This design was run with a modified .lib file in place of the original IHP SG13G2 PDK's. Gate delays, capacitances and power were changed (see the excerpt below), so these are not the results of the original IHP SG13G2. The PDK's .lef, .gds and wire RC files are unchanged.

==> src/rtl/ds_rx_10b.sv <==
// DS-link receiver: synchronises D/S, recovers bits from D xor S transitions,
// assembles 10-bit characters MSB-first and hands them out on a valid/ready port.
module ds_rx_10b #(
    parameter int G_TIMEOUT_CLKS = 64,
    parameter int G_SYNC_STAGES  = 2
) (
    input  logic       clk,
    input  logic       rst,
    input  logic       D_in,
    input  logic       S_in,
    output logic [9:0] rx_data,
    output logic       rx_valid,
    input  logic       rx_ready,
    output logic       link_active,
    output logic       overflow,
    output logic       disconnect
);

    localparam int IW = $clog2(G_TIMEOUT_CLKS + 1);
    localparam logic [IW-1:0] IDLE_LAST = IW'(G_TIMEOUT_CLKS - 1);

    typedef enum logic [1:0] {
        ST_IDLE    = 2'd0,
        ST_RECV    = 2'd1,
        ST_TIMEOUT = 2'd2
    } state_t;

    logic [G_SYNC_STAGES-1:0] d_sync_q, s_sync_q;
    logic                     par_s, par_q, evt_q, bit_q;
    state_t                   state_q, state_d;
    logic [3:0]               bit_cnt_q, bit_cnt_d;
    // Only the nine earlier bits are stored; the tenth arrives with the event.
    logic [8:0]               shreg_q, shreg_d;
    logic [9:0]               word_s;
    logic [IW-1:0]            idle_q, idle_d;
    logic [9:0]               rx_data_q, rx_data_d;
    logic                     rx_valid_q, rx_valid_d;
    logic                     link_q, link_d;
    logic                     ovf_q, ovf_d;
    logic                     disc_q, disc_d;
    logic                     word_done_s;

    // Plain flop chains for the asynchronous line inputs.
    always_ff @(posedge clk or posedge rst) begin
        if (rst) begin
            d_sync_q <= {G_SYNC_STAGES{1'b0}};
            s_sync_q <= {G_SYNC_STAGES{1'b0}};
        end else begin
            d_sync_q <= {d_sync_q[G_SYNC_STAGES-2:0], D_in};
            s_sync_q <= {s_sync_q[G_SYNC_STAGES-2:0], S_in};
        end
    end

    assign par_s = d_sync_q[G_SYNC_STAGES-1] ^ s_sync_q[G_SYNC_STAGES-1];

    // Bit event: parity of the synchronised pair toggled since the last cycle.
    always_ff @(posedge clk or posedge rst) begin
        if (rst) begin
            par_q <= 1'b0;
            evt_q <= 1'b0;
            bit_q <= 1'b0;
        end else begin
            par_q <= par_s;
            evt_q <= par_s ^ par_q;
            bit_q <= d_sync_q[G_SYNC_STAGES-1];
        end
    end

    // Receiver state, counters and output registers.
    always_ff @(posedge clk or posedge rst) begin
        if (rst) begin
            state_q    <= ST_IDLE;
            bit_cnt_q  <= 4'd0;
            shreg_q    <= 9'd0;
            idle_q     <= {IW{1'b0}};
            rx_data_q  <= 10'd0;
            rx_valid_q <= 1'b0;
            link_q     <= 1'b0;
            ovf_q      <= 1'b0;
            disc_q     <= 1'b0;
        end else begin
            state_q    <= state_d;
            bit_cnt_q  <= bit_cnt_d;
            shreg_q    <= shreg_d;
            idle_q     <= idle_d;
            rx_data_q  <= rx_data_d;
            rx_valid_q <= rx_valid_d;
            link_q     <= link_d;
            ovf_q      <= ovf_d;
            disc_q     <= disc_d;
        end
    end

    // Next-state logic: FSM, bit assembly, idle timer and output handshake.
    always_comb begin
        state_d     = state_q;
        bit_cnt_d   = bit_cnt_q;
        shreg_d     = shreg_q;
        idle_d      = idle_q;
        rx_data_d   = rx_data_q;
        rx_valid_d  = rx_valid_q;
        ovf_d       = 1'b0;
        word_done_s = 1'b0;
        word_s      = {shreg_q, bit_q};

        if (rx_valid_q && rx_ready) begin
            rx_valid_d = 1'b0;
        end else begin
            rx_valid_d = rx_valid_q;
        end

        case (state_q)
            ST_IDLE: begin
                idle_d = {IW{1'b0}};
                if (evt_q) begin
                    state_d = ST_RECV;
                end else begin
                    state_d = ST_IDLE;
                end
            end
            ST_RECV: begin
                if (evt_q) begin
                    idle_d = {IW{1'b0}};
                end else if (idle_q == IDLE_LAST) begin
                    state_d = ST_TIMEOUT;
                end else begin
                    idle_d = idle_q + IW'(1);
                end
            end
            ST_TIMEOUT: begin
                state_d   = ST_IDLE;
                bit_cnt_d = 4'd0;
                shreg_d   = 9'd0;
                idle_d    = {IW{1'b0}};
            end
            default: begin
                state_d   = ST_IDLE;
                bit_cnt_d = 4'd0;
                shreg_d   = 9'd0;
                idle_d    = {IW{1'b0}};
            end
        endcase

        // Events arriving during the single TIMEOUT cycle are discarded.
        if (evt_q && (state_q != ST_TIMEOUT)) begin
            shreg_d = word_s[8:0];
            if (bit_cnt_q == 4'd9) begin
                bit_cnt_d   = 4'd0;
                word_done_s = 1'b1;
            end else begin
                bit_cnt_d = bit_cnt_q + 4'd1;
            end
        end else begin
            word_done_s = 1'b0;
        end

        if (word_done_s) begin
            if (!rx_valid_q || rx_ready) begin
                rx_data_d  = word_s;
                rx_valid_d = 1'b1;
            end else begin
                ovf_d = 1'b1;
            end
        end else begin
            ovf_d = 1'b0;
        end

        link_d = (state_d == ST_RECV);
        disc_d = (state_d == ST_TIMEOUT);
    end

    assign rx_data     = rx_data_q;
    assign rx_valid    = rx_valid_q;
    assign link_active = link_q;
    assign overflow    = ovf_q;
    assign disconnect  = disc_q;

endmodule
==> config.mk <==
export PLATFORM = ihp-sg13g2
export DESIGN_NAME = ds_rx_10b
export DESIGN_NICKNAME = d
export VERILOG_FILES = /design/src/rtl/ds_rx_10b.sv
export SDC_FILE = /design/constraint.sdc
export NUM_CORES = 1
export LEC_CHECK = 0
export BUFFER_PORTS_ARGS = -buffer_cell sg13g2_buf_1
export CAP_MARGIN = 20
export CORE_UTILIZATION = 40
export CTS_BUF_LIST = sg13g2_buf_4
export CTS_CLUSTER_DIAMETER = 30
export DETAILED_ROUTE_END_ITERATION = 8
export LIB_FILES = /design/modified/sg13g2_stdcell_typ_1p20V_25C.lib
export PLACE_DENSITY = 0.57
export SYNTH_ARGS = -nofsm -noshare
export SYNTH_HDL_FRONTEND = slang
export SYNTH_SLANG_ARGS = --single-unit
==> constraint.sdc <==
create_clock -name clk -period 1 [get_ports clk]
set_input_delay 0.1 -clock clk [delete_from_list [all_inputs] [get_ports clk]]
set_output_delay 0.1 -clock clk [all_outputs]
set_load 0.05 [all_outputs]
==> ihp-sg13g2_excerpts/config.mk <==
# Excerpt of ihp-sg13g2/config.mk
# The design's config.mk overrides what is set with ?=.
export DONT_USE_CELLS += \
sg13g2_lgcp_1 \
sg13g2_sighold \
sg13g2_slgcp_1 \
sg13g2_dfrbp_2
export IO_PLACER_V ?= Metal2
export IO_PLACER_H ?= Metal3
export MIN_ROUTING_LAYER    ?= Metal2
export MAX_ROUTING_LAYER    ?= Metal5
==> ihp-sg13g2_excerpts/tech.lef <==
# Excerpt of ihp-sg13g2/lef/sg13g2_tech.lef
LAYER Metal1
  TYPE ROUTING ;
  DIRECTION HORIZONTAL ;
  PITCH 0.42 ;
  WIDTH 0.16 ;
END Metal1
LAYER Metal2
  TYPE ROUTING ;
  DIRECTION VERTICAL ;
  PITCH 0.48 ;
  WIDTH 0.20 ;
END Metal2
LAYER Metal3
  TYPE ROUTING ;
  DIRECTION HORIZONTAL ;
  PITCH 0.42 ;
  WIDTH 0.20 ;
END Metal3
LAYER Metal4
  TYPE ROUTING ;
  DIRECTION VERTICAL ;
  PITCH 0.48 ;
  WIDTH 0.20 ;
END Metal4
LAYER Metal5
  TYPE ROUTING ;
  DIRECTION HORIZONTAL ;
  PITCH 0.42 ;
  WIDTH 0.20 ;
END Metal5
# Excerpt of ihp-sg13g2/lef/sg13g2_stdcell.lef
SITE CoreSite
  CLASS CORE ;
  SIZE 0.48 BY 3.78 ;
END CoreSite
==> ihp-sg13g2_excerpts/setRC.tcl <==
# Excerpt of ihp-sg13g2/setRC.tcl
# kohm/um and pF/um, for estimates until the routed wires are extracted.
set_layer_rc -layer Metal2 -resistance 2.53519E-03 -capacitance 1.69121E-04
set_layer_rc -layer Metal3 -resistance 1.54329E-03 -capacitance 1.82832E-04
set_layer_rc -layer Metal4 -resistance 6.31424E-04 -capacitance 1.66454E-04
set_layer_rc -layer Metal5 -resistance 6.84051E-04 -capacitance 8.57431E-05
set_wire_rc -signal -resistance 2.07259E-03 -capacitance 1.73072E-04
set_wire_rc -clock -resistance 2.48603E-03 -capacitance 1.44812E-04
==> ihp-sg13g2_excerpts/modified/cells.lib <==
/* modified .lib: these are not the original PDK's values */
/* Excerpt of the modified library that the flow read. It holds, for a selection of cell families,
   the type with the most instances after synthesis (run 1). It also covers part of the worst setup
   path after synthesis (run 1). Delay tables are given for some arcs of that path, cut to the rows
   and columns near its slews and loads. Of an arc's conditions, only those that set its delay on
   the path are kept. Further tables are examples, with their first few index points only.
   Everything else is left out. */
/* /design/modified/sg13g2_stdcell_typ_1p20V_25C.lib (modified) */
library (sg13g2_stdcell_typ_1p20V_25C) {
  delay_model : table_lookup;
  capacitive_load_unit (1,pf);
  leakage_power_unit : "1pW";
  time_unit : "1ns";
  voltage_unit : "1V";
  input_threshold_pct_fall : 50;
  input_threshold_pct_rise : 50;
  nom_voltage : 1.2;
  output_threshold_pct_fall : 50;
  output_threshold_pct_rise : 50;
  slew_lower_threshold_pct_fall : 20;
  slew_lower_threshold_pct_rise : 20;
  slew_upper_threshold_pct_fall : 80;
  slew_upper_threshold_pct_rise : 80;
  power_lut_template (POWER_7x7ds1) {
    variable_1 : input_transition_time;
    variable_2 : total_output_net_capacitance;
  }
  lu_table_template (TIMING_DELAY_7x7ds1) {
    variable_1 : input_net_transition;
    variable_2 : total_output_net_capacitance;
  }
  power_lut_template (passive_POWER_7x1ds1) {
    variable_1 : input_transition_time;
  }
  cell (sg13g2_a22oi_1) {
    area : 10.8486;
    cell_leakage_power : 98.5941;
    pin (Y) {
      direction : "output";
      function : "!((A1*A2)+(B1*B2))";
      max_capacitance : 0.3;
      timing () {
        related_pin : "A1";
        timing_sense : negative_unate;
        timing_type : combinational;
        cell_rise (TIMING_DELAY_7x7ds1) {
          index_1 ("0.0186, 0.0966");
          index_2 ("0.001, 0.0234, 0.039");
          values ( \
            "0.045964, 0.157717, 0.23438", \
            "0.0697238, 0.186028, 0.263007" \
          );
        }
      }
    }
    pin (A1) {
      direction : "input";
      capacitance : 0.00319672;
      rise_capacitance : 0.00317299;
      fall_capacitance : 0.00322045;
    }
    pin (A2) {
      direction : "input";
      capacitance : 0.00318856;
      rise_capacitance : 0.00324147;
      fall_capacitance : 0.00313566;
    }
    pin (B1) {
      direction : "input";
      capacitance : 0.00312901;
      rise_capacitance : 0.0032703;
      fall_capacitance : 0.00298772;
    }
    pin (B2) {
      direction : "input";
      capacitance : 0.00310585;
      rise_capacitance : 0.00317115;
      fall_capacitance : 0.00304056;
    }
  }
  cell (sg13g2_and2_1) {
    area : 9.072;
    cell_leakage_power : 70.1811;
    pin (X) {
      direction : "output";
      function : "(A*B)";
      max_capacitance : 0.3;
      timing () {
        related_pin : "A";
        timing_sense : positive_unate;
        timing_type : combinational;
        cell_rise (TIMING_DELAY_7x7ds1) {
          index_1 ("0.0186, 0.0966");
          index_2 ("0.001, 0.0234, 0.039");
          values ( \
            "0.0384525, 0.0783476, 0.103695", \
            "0.0571226, 0.0975821, 0.122886" \
          );
        }
      }
    }
    pin (A) {
      direction : "input";
      capacitance : 0.00216118;
      rise_capacitance : 0.00216271;
      fall_capacitance : 0.00215963;
    }
    pin (B) {
      direction : "input";
      capacitance : 0.0021557;
      rise_capacitance : 0.00220107;
      fall_capacitance : 0.00211033;
    }
  }
  cell (sg13g2_buf_1) {
    area : 7.2576;
    cell_leakage_power : 52.9522;
    pin (X) {
      direction : "output";
      function : "A";
      max_capacitance : 0.3;
    }
    pin (A) {
      direction : "input";
      capacitance : 0.00219549;
      rise_capacitance : 0.00222395;
      fall_capacitance : 0.00216703;
    }
  }
  cell (sg13g2_buf_8) {
    area : 23.5872;
    pin (X) {
      direction : "output";
      function : "A";
      max_capacitance : 2.4;
      timing () {
        related_pin : "A";
        timing_sense : positive_unate;
        timing_type : combinational;
        cell_rise (TIMING_DELAY_7x7ds1) {
          index_1 ("0.0186, 0.0966, 0.174");
          index_2 ("0.001, 0.1872, 0.312");
          values ( \
            "0.0312874, 0.0720782, 0.0966437", \
            "0.05246, 0.0939092, 0.118391", \
            "0.0662346, 0.108783, 0.133213" \
          );
        }
      }
    }
    pin (A) {
      direction : "input";
      capacitance : 0.00830881;
      rise_capacitance : 0.00844758;
      fall_capacitance : 0.00817004;
    }
  }
  cell (sg13g2_dfrbpq_1) {
    area : 48.9888;
    cell_leakage_power : 342.046;
    pin (Q) {
      direction : "output";
      function : "IQ";
      max_capacitance : 0.3;
      timing () {
        related_pin : "CLK";
        timing_sense : non_unate;
        timing_type : rising_edge;
        cell_fall (TIMING_DELAY_7x7ds1) {
          index_1 ("0.0186, 0.0966");
          index_2 ("0.0234, 0.039, 0.0648, 0.108");
          values ( \
            "0.167294, 0.194985, 0.240687, 0.317162", \
            "0.197482, 0.225282, 0.270961, 0.347315" \
          );
        }
      }
    }
    pin (CLK) {
      direction : "input";
      capacitance : 0.00274198;
      rise_capacitance : 0.00293966;
      fall_capacitance : 0.00251136;
      internal_power () {
        rise_power (passive_POWER_7x1ds1) {
          index_1 ("0.0186, 0.0966");
          values ( \
            "0.0079537, 0.00767556" \
          );
        }
      }
    }
    pin (D) {
      direction : "input";
      capacitance : 0.00140542;
      rise_capacitance : 0.00139543;
      fall_capacitance : 0.00141542;
    }
    pin (RESET_B) {
      direction : "input";
      capacitance : 0.00503579;
      rise_capacitance : 0.00504562;
      fall_capacitance : 0.0050276;
    }
    ff (IQ,IQN) {
      clear : "RESET_B'";
      clocked_on : "CLK";
      next_state : "D";
    }
  }
  cell (sg13g2_inv_1) {
    area : 5.4432;
    cell_leakage_power : 35.9118;
    pin (Y) {
      direction : "output";
      function : "!(A)";
      max_capacitance : 0.3;
      timing () {
        related_pin : "A";
        timing_sense : negative_unate;
        timing_type : combinational;
        cell_rise (TIMING_DELAY_7x7ds1) {
          index_1 ("0.0186, 0.0966, 0.174");
          index_2 ("0.001, 0.0234, 0.039");
          values ( \
            "0.0150122, 0.0619747, 0.09354", \
            "0.0290784, 0.0929867, 0.12581", \
            "0.0361053, 0.117552, 0.154203" \
          );
        }
      }
    }
    pin (A) {
      direction : "input";
      capacitance : 0.00220794;
      rise_capacitance : 0.00224778;
      fall_capacitance : 0.0021681;
    }
  }
  cell (sg13g2_mux2_1) {
    area : 18.144;
    cell_leakage_power : 115.779;
    pin (X) {
      direction : "output";
      function : "(!S*A0)+(S*A1)";
      max_capacitance : 0.3;
      timing () {
        related_pin : "S";
        timing_sense : negative_unate;
        timing_type : combinational;
        when : "(A0 * !A1)";
        cell_fall (TIMING_DELAY_7x7ds1) {
          index_1 ("0.0186, 0.0966");
          index_2 ("0.001, 0.0234");
          values ( \
            "0.108113, 0.159654", \
            "0.134154, 0.185638" \
          );
        }
      }
      internal_power () {
        related_pin : "S";
        rise_power (POWER_7x7ds1) {
          index_1 ("0.0186, 0.0966, 0.174");
          index_2 ("0.001, 0.0234");
          values ( \
            "0.00499222, 0.00520155", \
            "0.00494199, 0.0051407", \
            "0.00492483, 0.0050846" \
          );
        }
      }
    }
    pin (A0) {
      direction : "input";
      capacitance : 0.00261372;
      rise_capacitance : 0.00265363;
      fall_capacitance : 0.0025738;
    }
    pin (A1) {
      direction : "input";
      capacitance : 0.00271153;
      rise_capacitance : 0.00275129;
      fall_capacitance : 0.00267178;
    }
    pin (S) {
      direction : "input";
      capacitance : 0.00474729;
      rise_capacitance : 0.00479079;
      fall_capacitance : 0.00470379;
    }
  }
  cell (sg13g2_nand2_1) {
    area : 7.2576;
    cell_leakage_power : 58.4968;
    pin (Y) {
      direction : "output";
      function : "!(A*B)";
      max_capacitance : 0.3;
    }
    pin (A) {
      direction : "input";
      capacitance : 0.00227988;
      rise_capacitance : 0.00231284;
      fall_capacitance : 0.00224693;
    }
    pin (B) {
      direction : "input";
      capacitance : 0.00235271;
      rise_capacitance : 0.00244586;
      fall_capacitance : 0.00225956;
    }
  }
  cell (sg13g2_nand2b_1) {
    area : 9.072;
    pin (Y) {
      direction : "output";
      function : "!(!A_N*B)";
      max_capacitance : 0.3;
      timing () {
        related_pin : "A_N";
        timing_sense : positive_unate;
        timing_type : combinational;
        cell_fall (TIMING_DELAY_7x7ds1) {
          index_1 ("0.0186, 0.0966");
          index_2 ("0.001, 0.0234");
          values ( \
            "0.0338312, 0.0856904", \
            "0.0512234, 0.103403" \
          );
        }
      }
    }
    pin (A_N) {
      direction : "input";
      capacitance : 0.00177132;
      rise_capacitance : 0.00179496;
      fall_capacitance : 0.00174769;
    }
    pin (B) {
      direction : "input";
      capacitance : 0.00239004;
      rise_capacitance : 0.00248353;
      fall_capacitance : 0.00229656;
    }
  }
  cell (sg13g2_nor2b_1) {
    area : 9.072;
    cell_leakage_power : 89.878;
    pin (Y) {
      direction : "output";
      function : "!(A+!B_N)";
      max_capacitance : 0.3;
      timing () {
        related_pin : "B_N";
        timing_sense : positive_unate;
        timing_type : combinational;
        cell_fall (TIMING_DELAY_7x7ds1) {
          index_1 ("0.0966, 0.174");
          index_2 ("0.001, 0.0234, 0.039");
          values ( \
            "0.0683196, 0.109146, 0.135101", \
            "0.08366, 0.125212, 0.151216" \
          );
        }
      }
    }
    pin (A) {
      direction : "input";
      capacitance : 0.00245572;
      rise_capacitance : 0.0025178;
      fall_capacitance : 0.00239365;
    }
    pin (B_N) {
      direction : "input";
      capacitance : 0.00190338;
      rise_capacitance : 0.00192875;
      fall_capacitance : 0.00187802;
    }
  }
  cell (sg13g2_nor3_2) {
    area : 16.3296;
    pin (Y) {
      direction : "output";
      function : "!(A+B+C)";
      max_capacitance : 0.6;
      timing () {
        related_pin : "C";
        timing_sense : negative_unate;
        timing_type : combinational;
        cell_rise (TIMING_DELAY_7x7ds1) {
          index_1 ("0.0186, 0.0966, 0.174");
          index_2 ("0.001, 0.0468, 0.078");
          values ( \
            "0.0342604, 0.187609, 0.289162", \
            "0.0514503, 0.209301, 0.311384", \
            "0.0620054, 0.231952, 0.333992" \
          );
        }
      }
    }
    pin (A) {
      direction : "input";
      capacitance : 0.00483814;
      rise_capacitance : 0.00478288;
      fall_capacitance : 0.00489339;
    }
    pin (B) {
      direction : "input";
      capacitance : 0.00483151;
      rise_capacitance : 0.00483013;
      fall_capacitance : 0.00483289;
    }
    pin (C) {
      direction : "input";
      capacitance : 0.00468035;
      rise_capacitance : 0.00482425;
      fall_capacitance : 0.00453645;
    }
  }
  cell (sg13g2_o21ai_1) {
    area : 9.072;
    cell_leakage_power : 54.4552;
    pin (Y) {
      direction : "output";
      function : "!((A1+A2)*B1)";
      max_capacitance : 0.3;
      timing () {
        related_pin : "A1";
        timing_sense : negative_unate;
        timing_type : combinational;
        cell_rise (TIMING_DELAY_7x7ds1) {
          index_1 ("0.0186, 0.0966, 0.174");
          index_2 ("0.001, 0.0234");
          values ( \
            "0.051468, 0.172193", \
            "0.0734182, 0.197145", \
            "0.0876907, 0.218499" \
          );
        }
      }
      internal_power () {
        related_pin : "B1";
        rise_power (POWER_7x7ds1) {
          index_1 ("0.0186, 0.0966");
          index_2 ("0.001, 0.0234, 0.039");
          values ( \
            "0.00157079, 0.00204713, 0.00204006", \
            "0.00142854, 0.00182821, 0.00186435" \
          );
        }
      }
    }
    pin (A1) {
      direction : "input";
      capacitance : 0.00229265;
      rise_capacitance : 0.00235564;
      fall_capacitance : 0.00222967;
    }
    pin (A2) {
      direction : "input";
      capacitance : 0.00227161;
      rise_capacitance : 0.00239873;
      fall_capacitance : 0.00214449;
    }
    pin (B1) {
      direction : "input";
      capacitance : 0.00218255;
      rise_capacitance : 0.00224374;
      fall_capacitance : 0.00212136;
    }
  }
  cell (sg13g2_or4_1) {
    area : 14.5152;
    cell_leakage_power : 73.2243;
    pin (X) {
      direction : "output";
      function : "(A+B+C+D)";
      max_capacitance : 0.3;
      timing () {
        related_pin : "A";
        timing_sense : positive_unate;
        timing_type : combinational;
        cell_rise (TIMING_DELAY_7x7ds1) {
          index_1 ("0.0186, 0.0966, 0.174");
          index_2 ("0.001, 0.0234");
          values ( \
            "0.0371525, 0.0754551", \
            "0.0608465, 0.0990649", \
            "0.0772195, 0.116117" \
          );
        }
      }
    }
    pin (A) {
      direction : "input";
      capacitance : 0.00263961;
      rise_capacitance : 0.00265304;
      fall_capacitance : 0.00262617;
    }
    pin (B) {
      direction : "input";
      capacitance : 0.00254709;
      rise_capacitance : 0.0025829;
      fall_capacitance : 0.0025113;
    }
    pin (C) {
      direction : "input";
      capacitance : 0.00251368;
      rise_capacitance : 0.00256568;
      fall_capacitance : 0.00246169;
    }
    pin (D) {
      direction : "input";
      capacitance : 0.00242994;
      rise_capacitance : 0.0025363;
      fall_capacitance : 0.00232357;
    }
  }
  cell (sg13g2_xor2_1) {
    area : 14.5152;
    cell_leakage_power : 107.194;
    pin (X) {
      direction : "output";
      function : "(A^B)";
      max_capacitance : 0.3;
      timing () {
        related_pin : "A";
        timing_sense : non_unate;
        timing_type : combinational;
        cell_rise (TIMING_DELAY_7x7ds1) {
          index_1 ("0.0186, 0.0966, 0.174");
          index_2 ("0.001, 0.0234, 0.039");
          values ( \
            "0.0569644, 0.184947, 0.272602", \
            "0.0847194, 0.217054, 0.304994", \
            "0.101704, 0.244081, 0.332758" \
          );
        }
      }
    }
    pin (A) {
      direction : "input";
      capacitance : 0.00442386;
      rise_capacitance : 0.00447651;
      fall_capacitance : 0.0043712;
    }
    pin (B) {
      direction : "input";
      capacitance : 0.00395442;
      rise_capacitance : 0.00401691;
      fall_capacitance : 0.00389193;
    }
  }
}
# results with the modified .lib
# After elaboration in Yosys (flattened, before gate mapping)
# Index checks and enable logic that the tools add are counted.
# totals
inputBits	5
word_cells	52
ff_bits	43
out_inout_bits	14
# op_classes
eq_ne	8
reduce_logical	7
bitwise_logic	2
n_mux	19
add_sub_neg	2
# ops
op	n
7-bit two-way mux	3
9-bit two-way mux	2
4-bit two-way mux	3
1-bit two-way mux	8
7-bit by 1-bit adder with 7-bit output, second input constant	1
7-bit by 6-bit equality test with 1-bit output, second input constant	1
4-bit by 1-bit adder with 4-bit output, second input constant	1
2-bit by 1-bit equality test with 1-bit output, second input constant	2
4-bit equality test, second input constant	1
2-bit two-way mux	2
2-bit one-hot mux with 2 select lines	1
3-bit inequality test, second input constant	1
2-bit equality test, second input constant	1
1-bit logical AND	2
2-bit zero test	1
2-bit by 1-bit inequality test with 1-bit output, second input constant	1
2-bit inequality test, second input constant	1
2-bit AND reduction	1
2-bit OR reduction	1
1-bit XOR	2
1-bit zero test	1
1-bit logical OR	1

# Longest topological paths before layout
# Gate-level depths: netlist (run 1).
# depth
word_depth	5
mapped_depth	5
mapped_depth_nobuf	4

# Worst setup path after synthesis (run 1)
# OpenSTA, ideal clock, no wires.
# synth_timing
path_type	register to register
from	reg disconnect (netlist name)
to	reg rx_data_q[0] (netlist: rx_data[0])
arrival_ps	620
synth_period_minus_slack_ps	716
required_time_ps	904
path_slack_ps	284
stages_incl_launch_ff	6
n_path_buf	1
setup_time_ps	96
path_cell_list	dfrbpq_1 nor2b_1 nand2b_1 nor3_2 buf_8 mux2_1
# synth_rtl
element	line	rtl
end signal: assignment	86	rx_data_q <= rx_data_d;
end: declaration	36	logic [9:0] rx_data_q, rx_data_d;

# Worst setup path after layout (run 1)
# layout_timing
from	reg bit_cnt_q[1]
to	reg rx_data_q[4] (netlist: rx_data[4])
# layout_via
elab_chain_cells	4
# layout_rtl
element	line	rtl
start: declaration	31	logic [3:0] bit_cnt_q, bit_cnt_d;
start signal: assignment	83	bit_cnt_q <= bit_cnt_d;
4-bit equality test	147	if (bit_cnt_q == 4'd9) begin
1-bit two-way mux	147	
1-bit two-way mux	145	if (evt_q && (state_q != ST_TIMEOUT)) begin
2-bit AND reduction (no source line)	n/a	
# Every way passes these cells.
# A chain may end at the register's enable or synchronous reset.

# Use of the excerpt's cells after synthesis (run 1)
# synth_cells_by_type
cell_type	n	total_area_um2
dfrbpq_1	41	2008.5
o21ai_1	12	108.9
inv_1	11	59.9
mux2_1	10	181.4
a22oi_1	10	108.5
nor2b_1	5	45.4
nand2_1	5	36.3
nand2b_1	4	36.3
and2_1	3	27.2
xor2_1	2	29.0
buf_1	2	14.5
buf_8	1	23.6
nor3_2	1	16.3
or4_1	1	14.5
types not in the excerpt (11)	25	252.2
total	133	2962.5

# Cell delays on the worst setup path before layout (run 1)
# OpenSTA, ideal clock, no wires.
# synth_path_start
path_type	register to register
launch_clk_at_ns	0.0000
# synth_arcs
cell_type	arc	edge_in_out	input_transition_ns	fanout	load_cap_pF	cell_delay_ns
dfrbpq_1	CLK to Q	rise to fall	0.0000	5	0.0616	0.2278
nor2b_1	B_N to Y	fall to fall	0.1540	2	0.0041	0.0855
nand2b_1	A_N to Y	fall to fall	0.0382	6	0.0159	0.0727
nor3_2	C to Y	fall to rise	0.0568	1	0.0084	0.0680
buf_8	A to X	rise to rise	0.0702	10	0.0479	0.0557
mux2_1	S to X	rise to fall	0.0219	1	0.0014	0.1102
# synth_capture
arrival_ns	0.6198
required_time_ns	0.9039
path_slack_ns	0.2841

# results with the modified .lib
==> impl_metrics.py, run 1 <==
metrics = {
    "run_status": {
        "status": "completed",
    },
    "sta": {
        "period_share": 0.794,
        "worst_pin_slew_ns": 0.143,
        "tns_ns": 0,
        "period_needed_ns": 0.794,
        "fmax_ghz": 1.26,
        "rsz0062_at_grt": "no",
        "clock-skew-final_ns": 0.00216,
        "maxSlewHeadroom": 0.943,
        "final-hold-violation-count": 0,
        "final-max-slew-violation-count": 0,
        "drv_fanout": 0,
        "setup_viol": 0,
    },
    "place": {
        "place_hpwl_mm": 2.95,
        "portBuffers": 18,
        "place_congestion": 0.457,
    },
    "worst_setup_path": {
        "critPathRequiredTime_ns": 1.02,
        "r2r-start": "bit_cnt_q[1]",
        "crit_chain": "inv_8 > nand4_1 > nor3_2 > buf_1 > mux2_1",
        "crit_type": "reg2reg",
        "path_max_fanout": 8,
        "cp_slowest_cell": "dfrbpq_1",
        "startpoint": "bit_cnt_q[1]",
        "r2r_cells": 5,
        "cp_data_arrival_time_ns": 0.82,
        "cp_num_buf_inv": 2,
        "path_delay_family": "simple AND/OR/NAND/NOR gates",
        "reg2reg_slack_ns": 0.21,
        "start_kind": "register",
        "rr_endpoint": "rx_data[4]",
        "critPathMaxStageDelay_ns": 0.19,
        "endpoint_kind": "register",
    },
    "synth": {
        "synth_compound_area_frac": 0.101,
        "synth_cells": 133,
        "synth_seq_cells": 41,
        "synth_nets": 138,
        "synth.distinct_cells": 25,
        "synth_comb_area_leader": "simple AND/OR/NAND/NOR gates",
        "ys_warn_count": 1,
        "synth-simple-area-share": 0.104,
        "synth_xor_area_frac": 0.00980,
        "yosysSeqAreaShare": 0.678,
        "synth_area_mm2": 0.00296,
        "syn_area_per_cell_um2": 22.3,
        "synthMuxAreaShare": 0.0612,
    },
    "layout": {
        "multi_input_area_um2": 818,
        "drive_gt1_frac": 0.0747,
        "area_growth_pct": 11.2,
        "final-seq-area_mm2": 0.00201,
        "diodes": 0,
        "nFillCells": 414,
        "final_nets": 174,
    },
    "floorplan": {
        "taps": 0,
        "die_x_um": 121,
        "core_area_mm2": 0.00711,
        "num_rows": 22,
        "initial_core_util": 0.417,
        "dieArea_mm2": 0.0147,
        "num_io_pins": 19,
        "die_h_um": 121,
    },
    "clock_network": {
        "clock_sinks": 41,
        "clock_latency_ns": 0.12,
        "ctsHtreeMaxLevel": 3,
        "clock-root-buffer": "buf_4",
        "cts_resized": 0,
        "hold_buffers": 0,
        "clkTransAtPathRegs_ns": 0.02,
        "cts_buffers": 9,
        "post_cts.repair.setup_buffers": 0,
        "cts_tree": "done",
        "clk_path_buf_depth": 2,
    },
    "power_and_ir_drop": {
        "p_leak_nw": 115,
        "powerDensity_mw_per_mm2": 1010,
        "vdd_drop_max_uv": 8990,
        "power_w": 0.00332,
    },
    "drt": {
        "finalWirelength_mm": 4.03,
        "vias_per_cell": 5.94,
        "drt-pass1-iter-count": 4,
        "wl_metal4_um": 10,
        "wl_metal3_mm": 1.77,
        "wl_per_cell_um": 23.1,
        "vias": 1034,
        "wl_metal2_mm": 2.25,
        "drt_first_iter_violations": 37,
        "drc": 0,
        "postRouteAntennaNets": 0,
    },
    "grt": {
        "grt_max_degree": 9,
        "track_usage": 0.0443,
        "grt_pass1_vias": 1127,
        "grt_pass1_wl_mm": 6.83,
        "overflow": 0,
        "grt_antenna_before_repair": 0,
    },
    "job": {
        "maxCapViolations": 0,
    },
    "hold_path": {
        "whs_endpoint": "d_sync_q[0]",
        "holdPathStages": 1,
        "hp-class": "in2reg",
        "hp-start": "D_in",
    },
}
==> cell usage in the layout (no fill, tap or decap), types with 3 or more instances in the layout <==
master	Yosys	layout
buf_4	0	9
buf_1	2	29
a21oi_1	9	9
mux2_1	10	10
nor2_1	3	3
nand2b_1	4	4
o21ai_1	12	12
inv_1	11	18
a22oi_1	10	10
and2_1	3	3
nor2b_1	5	5
nand2_1	5	5
dfrbpq_1	41	41
==> kinds of logic after synthesis <==
logic type             Yosys count
buffers and inverters           17
flip-flops                      41
AND/OR/NAND/NOR                 32
XOR/XNOR                         2
AO/OA/AOI/OAI                   31
multiplexers                    10
==> layout make-up <==
class,count,area share
flip-flops and latches,41,0.610
multi-input cells,75,0.248
clock inverters,7,0.0116
clock buffers,9,0.0396
repair buffers,29,0.0639
inverters,13,0.0270
==> synthesized netlist by cell type, drive strengths merged <==
| cell | instances | area (um^2) |
|---|---|---|
| and4 | 2 | 29.0 |
| nand4 | 2 | 21.8 |
| and3 | 1 | 12.7 |
| inv | 13 | 88.9 |
| mux2 | 10 | 181 |
| nand2 | 5 | 36.3 |
| xor2 | 2 | 29.0 |
| nand2b | 4 | 36.3 |
| nor2 | 4 | 32.7 |
| dfrbpq | 41 | 2010 |
| or4 | 1 | 14.5 |
| and2 | 3 | 27.2 |
| a21oi | 9 | 81.6 |
| a22oi | 10 | 108 |
| o21ai | 12 | 109 |
| nor2b | 5 | 45.4 |
| nor3 | 3 | 34.5 |
| buf | 4 | 47.2 |
| nand3 | 2 | 18.1 |
==> worst max-delay path by stage <==
| stage | endpoint | slack [ns] | cells past startpoint |
|---|---|---|---|
| after floorplan | bit_cnt_q[0] | 0.24 | 1 |
| after global placement | rx_data[1] | 0.23 | 5 |
| after detailed placement | rx_data[0] | 0.20 | 5 |
| after CTS | rx_data[4] | 0.20 | 5 |
| after global routing | rx_data[1] | 0.15 | 5 |
| final | rx_data[4] | 0.21 | 5 |
==> power breakdown <==
part	total, W	switching (W)	internal (W)
Sequential	0.00216	0.000184	0.00198
Clock	0.000591	0.000364	0.000227
Combinational	0.000568	0.000404	0.000164
Total	0.00332	0.000952	0.00237
==> flip-flops by register name (all words and copies together) (netlist names), 2 cells and up <==
| name | cells |
|---|---|
| shreg_q | 9 |
| bit_cnt_q | 4 |
| idle_q | 7 |
| d_sync_q | 2 |
| rx_data | 10 |
| s_sync_q | 2 |
==> metal layers <==
metal / up-vias / part of all wire / global-route usage
Metal1: 569 / - / -
Metal2: 461 / 0.56 / 0.114
Metal3: 4 / 0.44 / 0.0684
Metal4: 0 / 0.0025 / 0
Metal5: - / 0 / 0
==> worst register-to-register path, stage delays in order (launching register included) <==
cell and delay [ns]:
dfrbpq_1 0.19, inv_8 0.03, nand4_1 0.10, nor3_2 0.11
buf_1 0.13, mux2_1 0.15
==> metrics by stage <==
stage          setup WS, ns  instances  hold WS [ns]  utilization  area, um^2
6_report              0.206        174        0.0339        0.464        3290
5_1_grt               0.150        174        0.0193        0.464        3290
4_1_cts               0.205        174        0.0284        0.464        3290
3_5_place_dp          0.203        158         0.147        0.440        3130
3_3_place_gp          0.230        158         0.147        0.440        3130
2_1_floorplan         0.242        133         0.126            -        2960
Note: power is estimated with default switching activity, not from simulation.
==> run 2, diff against run 1 <==
Clock period 1 ns to 0.8 ns, I/O delays scaled along.
# results with the modified .lib
==> run 2 against run 1 <==
Against the previous run: count of clock-buffer cells in the layout is the same; final cell count grew 1.1%; total power grew 25%; sequential power grew 24%; maximum frequency grew 11%; wire length shrank 1.1%.
==> impl_metrics.py, run 2 (synthesis gave the netlist of run 1 again) <==
metrics = {
    "run_status": {
        "status": "completed",
    },
    "sta": {
        "final-hold-violation-count": 0,
        "holdWs_ns": 0.0155,
        "period_share": 0.898,
        "worst_pin_slew_ns": 0.138,
        "clock-skew-final_ns": 0.00243,
        "drv_fanout": 0,
        "final-max-slew-violation-count": 0,
        "tns_ns": 0,
        "setup_viol": 0,
        "rsz0062_at_grt": "no",
        "fmax_ghz": 1.39,
        "maxSlewHeadroom": 0.945,
        "period_needed_ns": 0.719,
    },
    "clock_network": {
        "hold_buffers": 0,
        "clock_sinks": 41,
        "clock-root-buffer": "buf_4",
        "cts_tree": "done",
        "cts_buffers": 9,
        "clk_path_buf_depth": 2,
        "clock_latency_ns": 0.12,
        "ctsHtreeMaxLevel": 3,
        "post_cts.repair.setup_buffers": 0,
        "clkTransAtPathRegs_ns": 0.02,
        "cts_resized": 0,
    },
    "drt": {
        "postRouteAntennaNets": 0,
        "finalWirelength_mm": 3.98,
        "drc": 0,
        "wl_per_cell_um": 22.6,
        "vias": 1066,
        "drt_first_iter_violations": 36,
        "wl_metal3_mm": 1.84,
        "wl_metal2_mm": 2.09,
        "vias_per_cell": 6.06,
        "wl_metal4_um": 56,
        "drt-pass1-iter-count": 4,
    },
    "power_and_ir_drop": {
        "power.sequential.fraction": 0.645,
        "p_int_w": 0.00297,
        "pwr-share-clk": 0.178,
        "p_sw_frac": 0.285,
        "power_switching_w": 0.00118,
        "powerDensity_mw_per_mm2": 1250,
        "power_w": 0.00416,
        "power.share.combinational": 0.177,
        "vdd_drop_max_uv": 5510,
        "p_leak_nw": 115,
    },
    "floorplan": {
        "initial_core_util": 0.417,
        "taps": 0,
        "num_io_pins": 19,
        "num_rows": 22,
        "die_h_um": 121,
        "die_x_um": 121,
        "dieArea_mm2": 0.0147,
        "core_area_mm2": 0.00711,
    },
    "layout": {
        "drive_gt1_frac": 0.0852,
        "area_growth_pct": 11.8,
        "final_cell_mix": "dfrbpq_1 (41), buf_1 (29), inv_1 (18)",
        "layout.cells.non_filler": 176,
        "largest_reg_flops": 10,
        "final_nets": 176,
        "final_common_cell": "dfrbpq_1",
        "diodes": 0,
    },
    "worst_setup_path": {
        "path_max_fanout": 8,
        "cp_data_arrival_time_ns": 0.74,
        "crit_type": "reg2reg",
        "endpoint_kind": "register",
        "r2r-start": "bit_cnt_q[1]",
        "startpoint": "bit_cnt_q[1]",
        "start_kind": "register",
        "critPathRequiredTime_ns": 0.82,
    },
    "job": {
        "maxCapViolations": 0,
    },
    "place": {
        "dp.cells": 159,
        "place_congestion": 0.456,
        "place_hpwl_mm": 2.86,
        "portBuffers": 18,
    },
    "grt": {
        "grt-busiest-layer": "Metal2",
        "grt_max_degree": 9,
        "grt_util_metal3": 0.0674,
        "grt_antenna_before_repair": 0,
        "overflow": 0,
        "grt_pass1_wl_mm": 6.55,
        "grt.metal4_usage": 0,
        "use_metal2": 0.106,
        "track_usage": 0.0423,
        "grt_pass1_vias": 1107,
    },
    "hold_path": {
        "hp-class": "in2reg",
        "hp-start": "S_in",
    },
}
[run 2: changes by cell type in the layout (fill, tap and decap cells not counted)]
cell	change
buf_2	+2
[run 2: cell type report]
cell class / instances / area, um^2
multi-input combinational: 75 / 818
clock buffer: 9 / 131
clock inverter: 7 / 38.1
fill: 410 / 3790
sequential: 41 / 2010
timing repair buffer: 31 / 229
inverter: 13 / 88.9
[run 2: layer usage]
| metal | vias to the layer above | share of wire |
|---|---|---|
| Metal1 | 574 | - |
| Metal2 | 480 | 0.52 |
| Metal3 | 12 | 0.46 |
| Metal4 | 0 | 0.014 |
| Metal5 | - | 0 |
[run 2: path summary, 6_finish.rpt]
path                               end  slack (ns)  cells after the start
setup / recovery            rx_data[4]        0.08                      5
hold / removal             s_sync_q[0]        0.02                      1
setup reg to reg            rx_data[4]        0.08                      5
hold reg to reg            d_sync_q[1]        0.15                      0
max in group asynchronous  link_active        0.44                      4
min in group asynchronous  s_sync_q[0]        0.16                      2
[run 2: through the flow]
stage           util  cell area [um^2]  setup slack [ns]
3_5_place_dp   0.442              3140            0.0429
5_1_grt        0.466              3310            0.0233
6_report       0.466              3310            0.0814
4_1_cts        0.465              3310            0.0447
2_1_floorplan      -              2960            0.0618
3_3_place_gp   0.442              3140            0.0817
[run 2: power by group through the flow]
| stage | registers, W | logic, W | clock network (W) |
|---|---|---|---|
| 3_5_place_dp | 0.00270 | 0.000746 | 0 |
| 2_1_floorplan | 0.00288 | 0.000327 | 0 |
| 5_1_grt | 0.00273 | 0.000826 | 0.000834 |
| 6_report | 0.00268 | 0.000736 | 0.000740 |
| 3_3_place_gp | 0.00268 | 0.000723 | 0 |
| 4_1_cts | 0.00269 | 0.000749 | 0.000765 |
[run 2: worst max-delay path, cell delays in order, from the launching register on]
cell	delay, ns
dfrbpq_1	0.18
inv_8	0.03
nand4_1	0.08
nor3_2	0.11
buf_2	0.10
mux2_1	0.13
==> run 3, diff against run 2 <==
Settings changed: ABC_AREA from default to 1, CORE_ASPECT_RATIO from default to 2, REMOVE_ABC_BUFFERS from default to 1.
# results with the modified .lib
==> run 3 against run 2 <==
Against the previous run: die area increased by 7.6%; total power grew 14%; critical path depth rose by 1; wire length increased by 19%; count of clock-buffer cells in the layout unchanged; maximum frequency up 14%; worst hold slack improved by 0.00089 ns; sequential power rose by 5%; design area rose by 6.4%; global-route usage increased by 0.49 points; combinational power is 63% higher; clock skew increased by 0.00075 ns.
==> impl_metrics.py, run 3 <==
metrics = {
    "synth": {
        "yosysSeqAreaShare": 0.633,
        "ys_top_cells_by_count": "nand2_1 (47), dfrbpq_1 (41), inv_1 (19)",
        "synth_area_mm2": 0.00317,
        "ys_warn_count": 1,
        "syn_area_per_cell_um2": 17.7,
        "synth_top_area_cell": "dfrbpq_1",
        "yosys-top-cells-area": "dfrbpq_1 (63%), nand2_1 (11%), nand4_1 (5.1%)",
        "synth_cells": 179,
        "netlist.area_leader.share": 0.633,
        "synth_flop_cell": "dfrbpq_1",
        "synth_seq_cells": 41,
        "synth.distinct_cells": 18,
        "yosysMostFrequentCell": "nand2_1",
    },
    "floorplan": {
        "initial_core_util": 0.420,
        "taps": 0,
        "num_rows": 32,
        "die_h_um": 161,
        "num_io_pins": 19,
        "dieArea_mm2": 0.0158,
        "die_x_um": 98.0,
        "core_area_mm2": 0.00755,
    },
    "layout": {
        "final_cell_mix": "nand2_1 (47), dfrbpq_1 (41), buf_1 (31)",
        "final-seq-area_mm2": 0.00201,
        "drive_gt1_frac": 0.0901,
        "diodes": 0,
        "final_common_cell": "nand2_1",
        "nFillCells": 469,
        "multi_input_area_um2": 931,
        "final_nets": 222,
        "area_growth_pct": 11.1,
        "layout.cells.non_filler": 222,
        "largest_reg_flops": 10,
    },
    "grt": {
        "grt-busiest-layer": "Metal2",
        "use_metal2": 0.144,
        "grt_pass1_vias": 1216,
        "overflow": 0,
        "grt.metal4_usage": 0.00122,
        "grt_pass1_wl_mm": 7.75,
        "grt_antenna_before_repair": 0,
        "track_usage": 0.0471,
        "grt_max_degree": 9,
        "grt_util_metal3": 0.0542,
    },
    "sta": {
        "period_needed_ns": 0.629,
        "fin_ws_ns": 0.171,
        "fmax_ghz": 1.59,
        "worst_pin_slew_ns": 0.173,
        "drv_fanout": 0,
        "period_share": 0.786,
        "final-max-slew-violation-count": 0,
        "holdWs_ns": 0.0164,
        "rsz0062_at_grt": "no",
        "final-hold-violation-count": 0,
        "maxSlewHeadroom": 0.931,
        "setup_viol": 0,
        "clock-skew-final_ns": 0.00319,
    },
    "worst_setup_path": {
        "rr_endpoint": "shreg_q[3]",
        "cp_data_arrival_time_ns": 0.64,
        "r2r_cells": 6,
        "endpoint_kind": "register",
        "crit_type": "reg2reg",
        "reg2reg_slack_ns": 0.17,
        "path_max_fanout": 8,
        "start_kind": "register",
        "r2r-start": "link_active",
        "critPathRequiredTime_ns": 0.82,
    },
    "drt": {
        "drc": 0,
        "drt_first_iter_violations": 80,
        "postRouteAntennaNets": 0,
        "vias_per_cell": 5.63,
        "vias": 1250,
        "drt-pass1-iter-count": 4,
        "wl_per_cell_um": 21.4,
        "finalWirelength_mm": 4.76,
    },
    "hold_path": {
        "hp-start": "D_in",
        "hp-class": "in2reg",
        "holdPathStages": 1,
        "whs_endpoint": "d_sync_q[0]",
    },
    "place": {
        "dp.cells": 205,
        "dpl_worst_slack_ns": 0.176,
        "place_hpwl_mm": 3.69,
        "place_congestion": 0.462,
        "portBuffers": 18,
    },
    "clock_network": {
        "post_cts.repair.setup_buffers": 0,
        "clock_sinks": 41,
        "cts_buffers": 9,
        "hold_buffers": 0,
        "clock-root-buffer": "buf_4",
        "cts_tree": "done",
        "clock_latency_ns": 0.12,
        "cts_resized": 0,
        "ctsHtreeMaxLevel": 3,
        "clkTransAtPathRegs_ns": 0.03,
        "clk_path_buf_depth": 2,
    },
    "power_and_ir_drop": {
        "vdd_drop_max_uv": 14000,
        "powerDensity_mw_per_mm2": 1340,
        "power_w": 0.00473,
        "p_leak_nw": 122,
    },
    "run_status": {
        "status": "completed",
    },
    "job": {
        "maxCapViolations": 0,
    },
}
run 3: metal layers:
metal | wire, um | up-vias
Metal4 | 126 | 0
Metal5 | 0 | -
Metal2 | 2950 | 533
Metal1 | - | 693
Metal3 | 1680 | 24
run 3: stage by stage:
step	util	area [um^2]	TNS, ns
detailed placement	0.442	3340	0
global route	0.467	3520	0
finish	0.467	3520	0
CTS	0.465	3510	0
global placement	0.442	3340	0
floorplan	-	3090	-2.01
run 3: area by class of cell:
class	instances	area share
sequential	41	0.570
multi-input combinational	106	0.264
timing repair buffer	35	0.0762
inverter	24	0.0417
clock buffer	9	0.0371
clock inverter	7	0.0108
run 3: cell families after synthesis:
| logic type | synth area share |
|---|---|
| flops | 0.633 |
| xor+xnor | 0.0229 |
| buf+inv | 0.0732 |
| simple gates | 0.228 |
| compound gates | 0.0429 |
run 3: how the worst max path moves through the flow:
stage	startpoint	end	slack [ns]	cells after the start
6_report	link_active	shreg_q[3]	0.17	6
5_1_grt	idle_q[0]	idle_q[1]	0.10	4
4_1_cts	link_active	shreg_q[3]	0.16	6
3_5_place_dp	link_active	shreg_q[3]	0.18	6
3_3_place_gp	link_active	rx_data[7]	0.17	6
2_1_floorplan	link_active	rx_data[0]	-0.16	5
run 3: power by group:
part,internal [W],switching [W]
Sequential,0.00259,0.000218
Clock,0.000284,0.000441
Combinational,0.000340,0.000861
run 3: worst max-delay path: stages (launching register included):
cell and delay (ns):
dfrbpq_1 0.16, inv_4 0.02, o21ai_1 0.11, buf_1 0.09
buf_1 0.08, nand2_1 0.03, o21ai_1 0.03
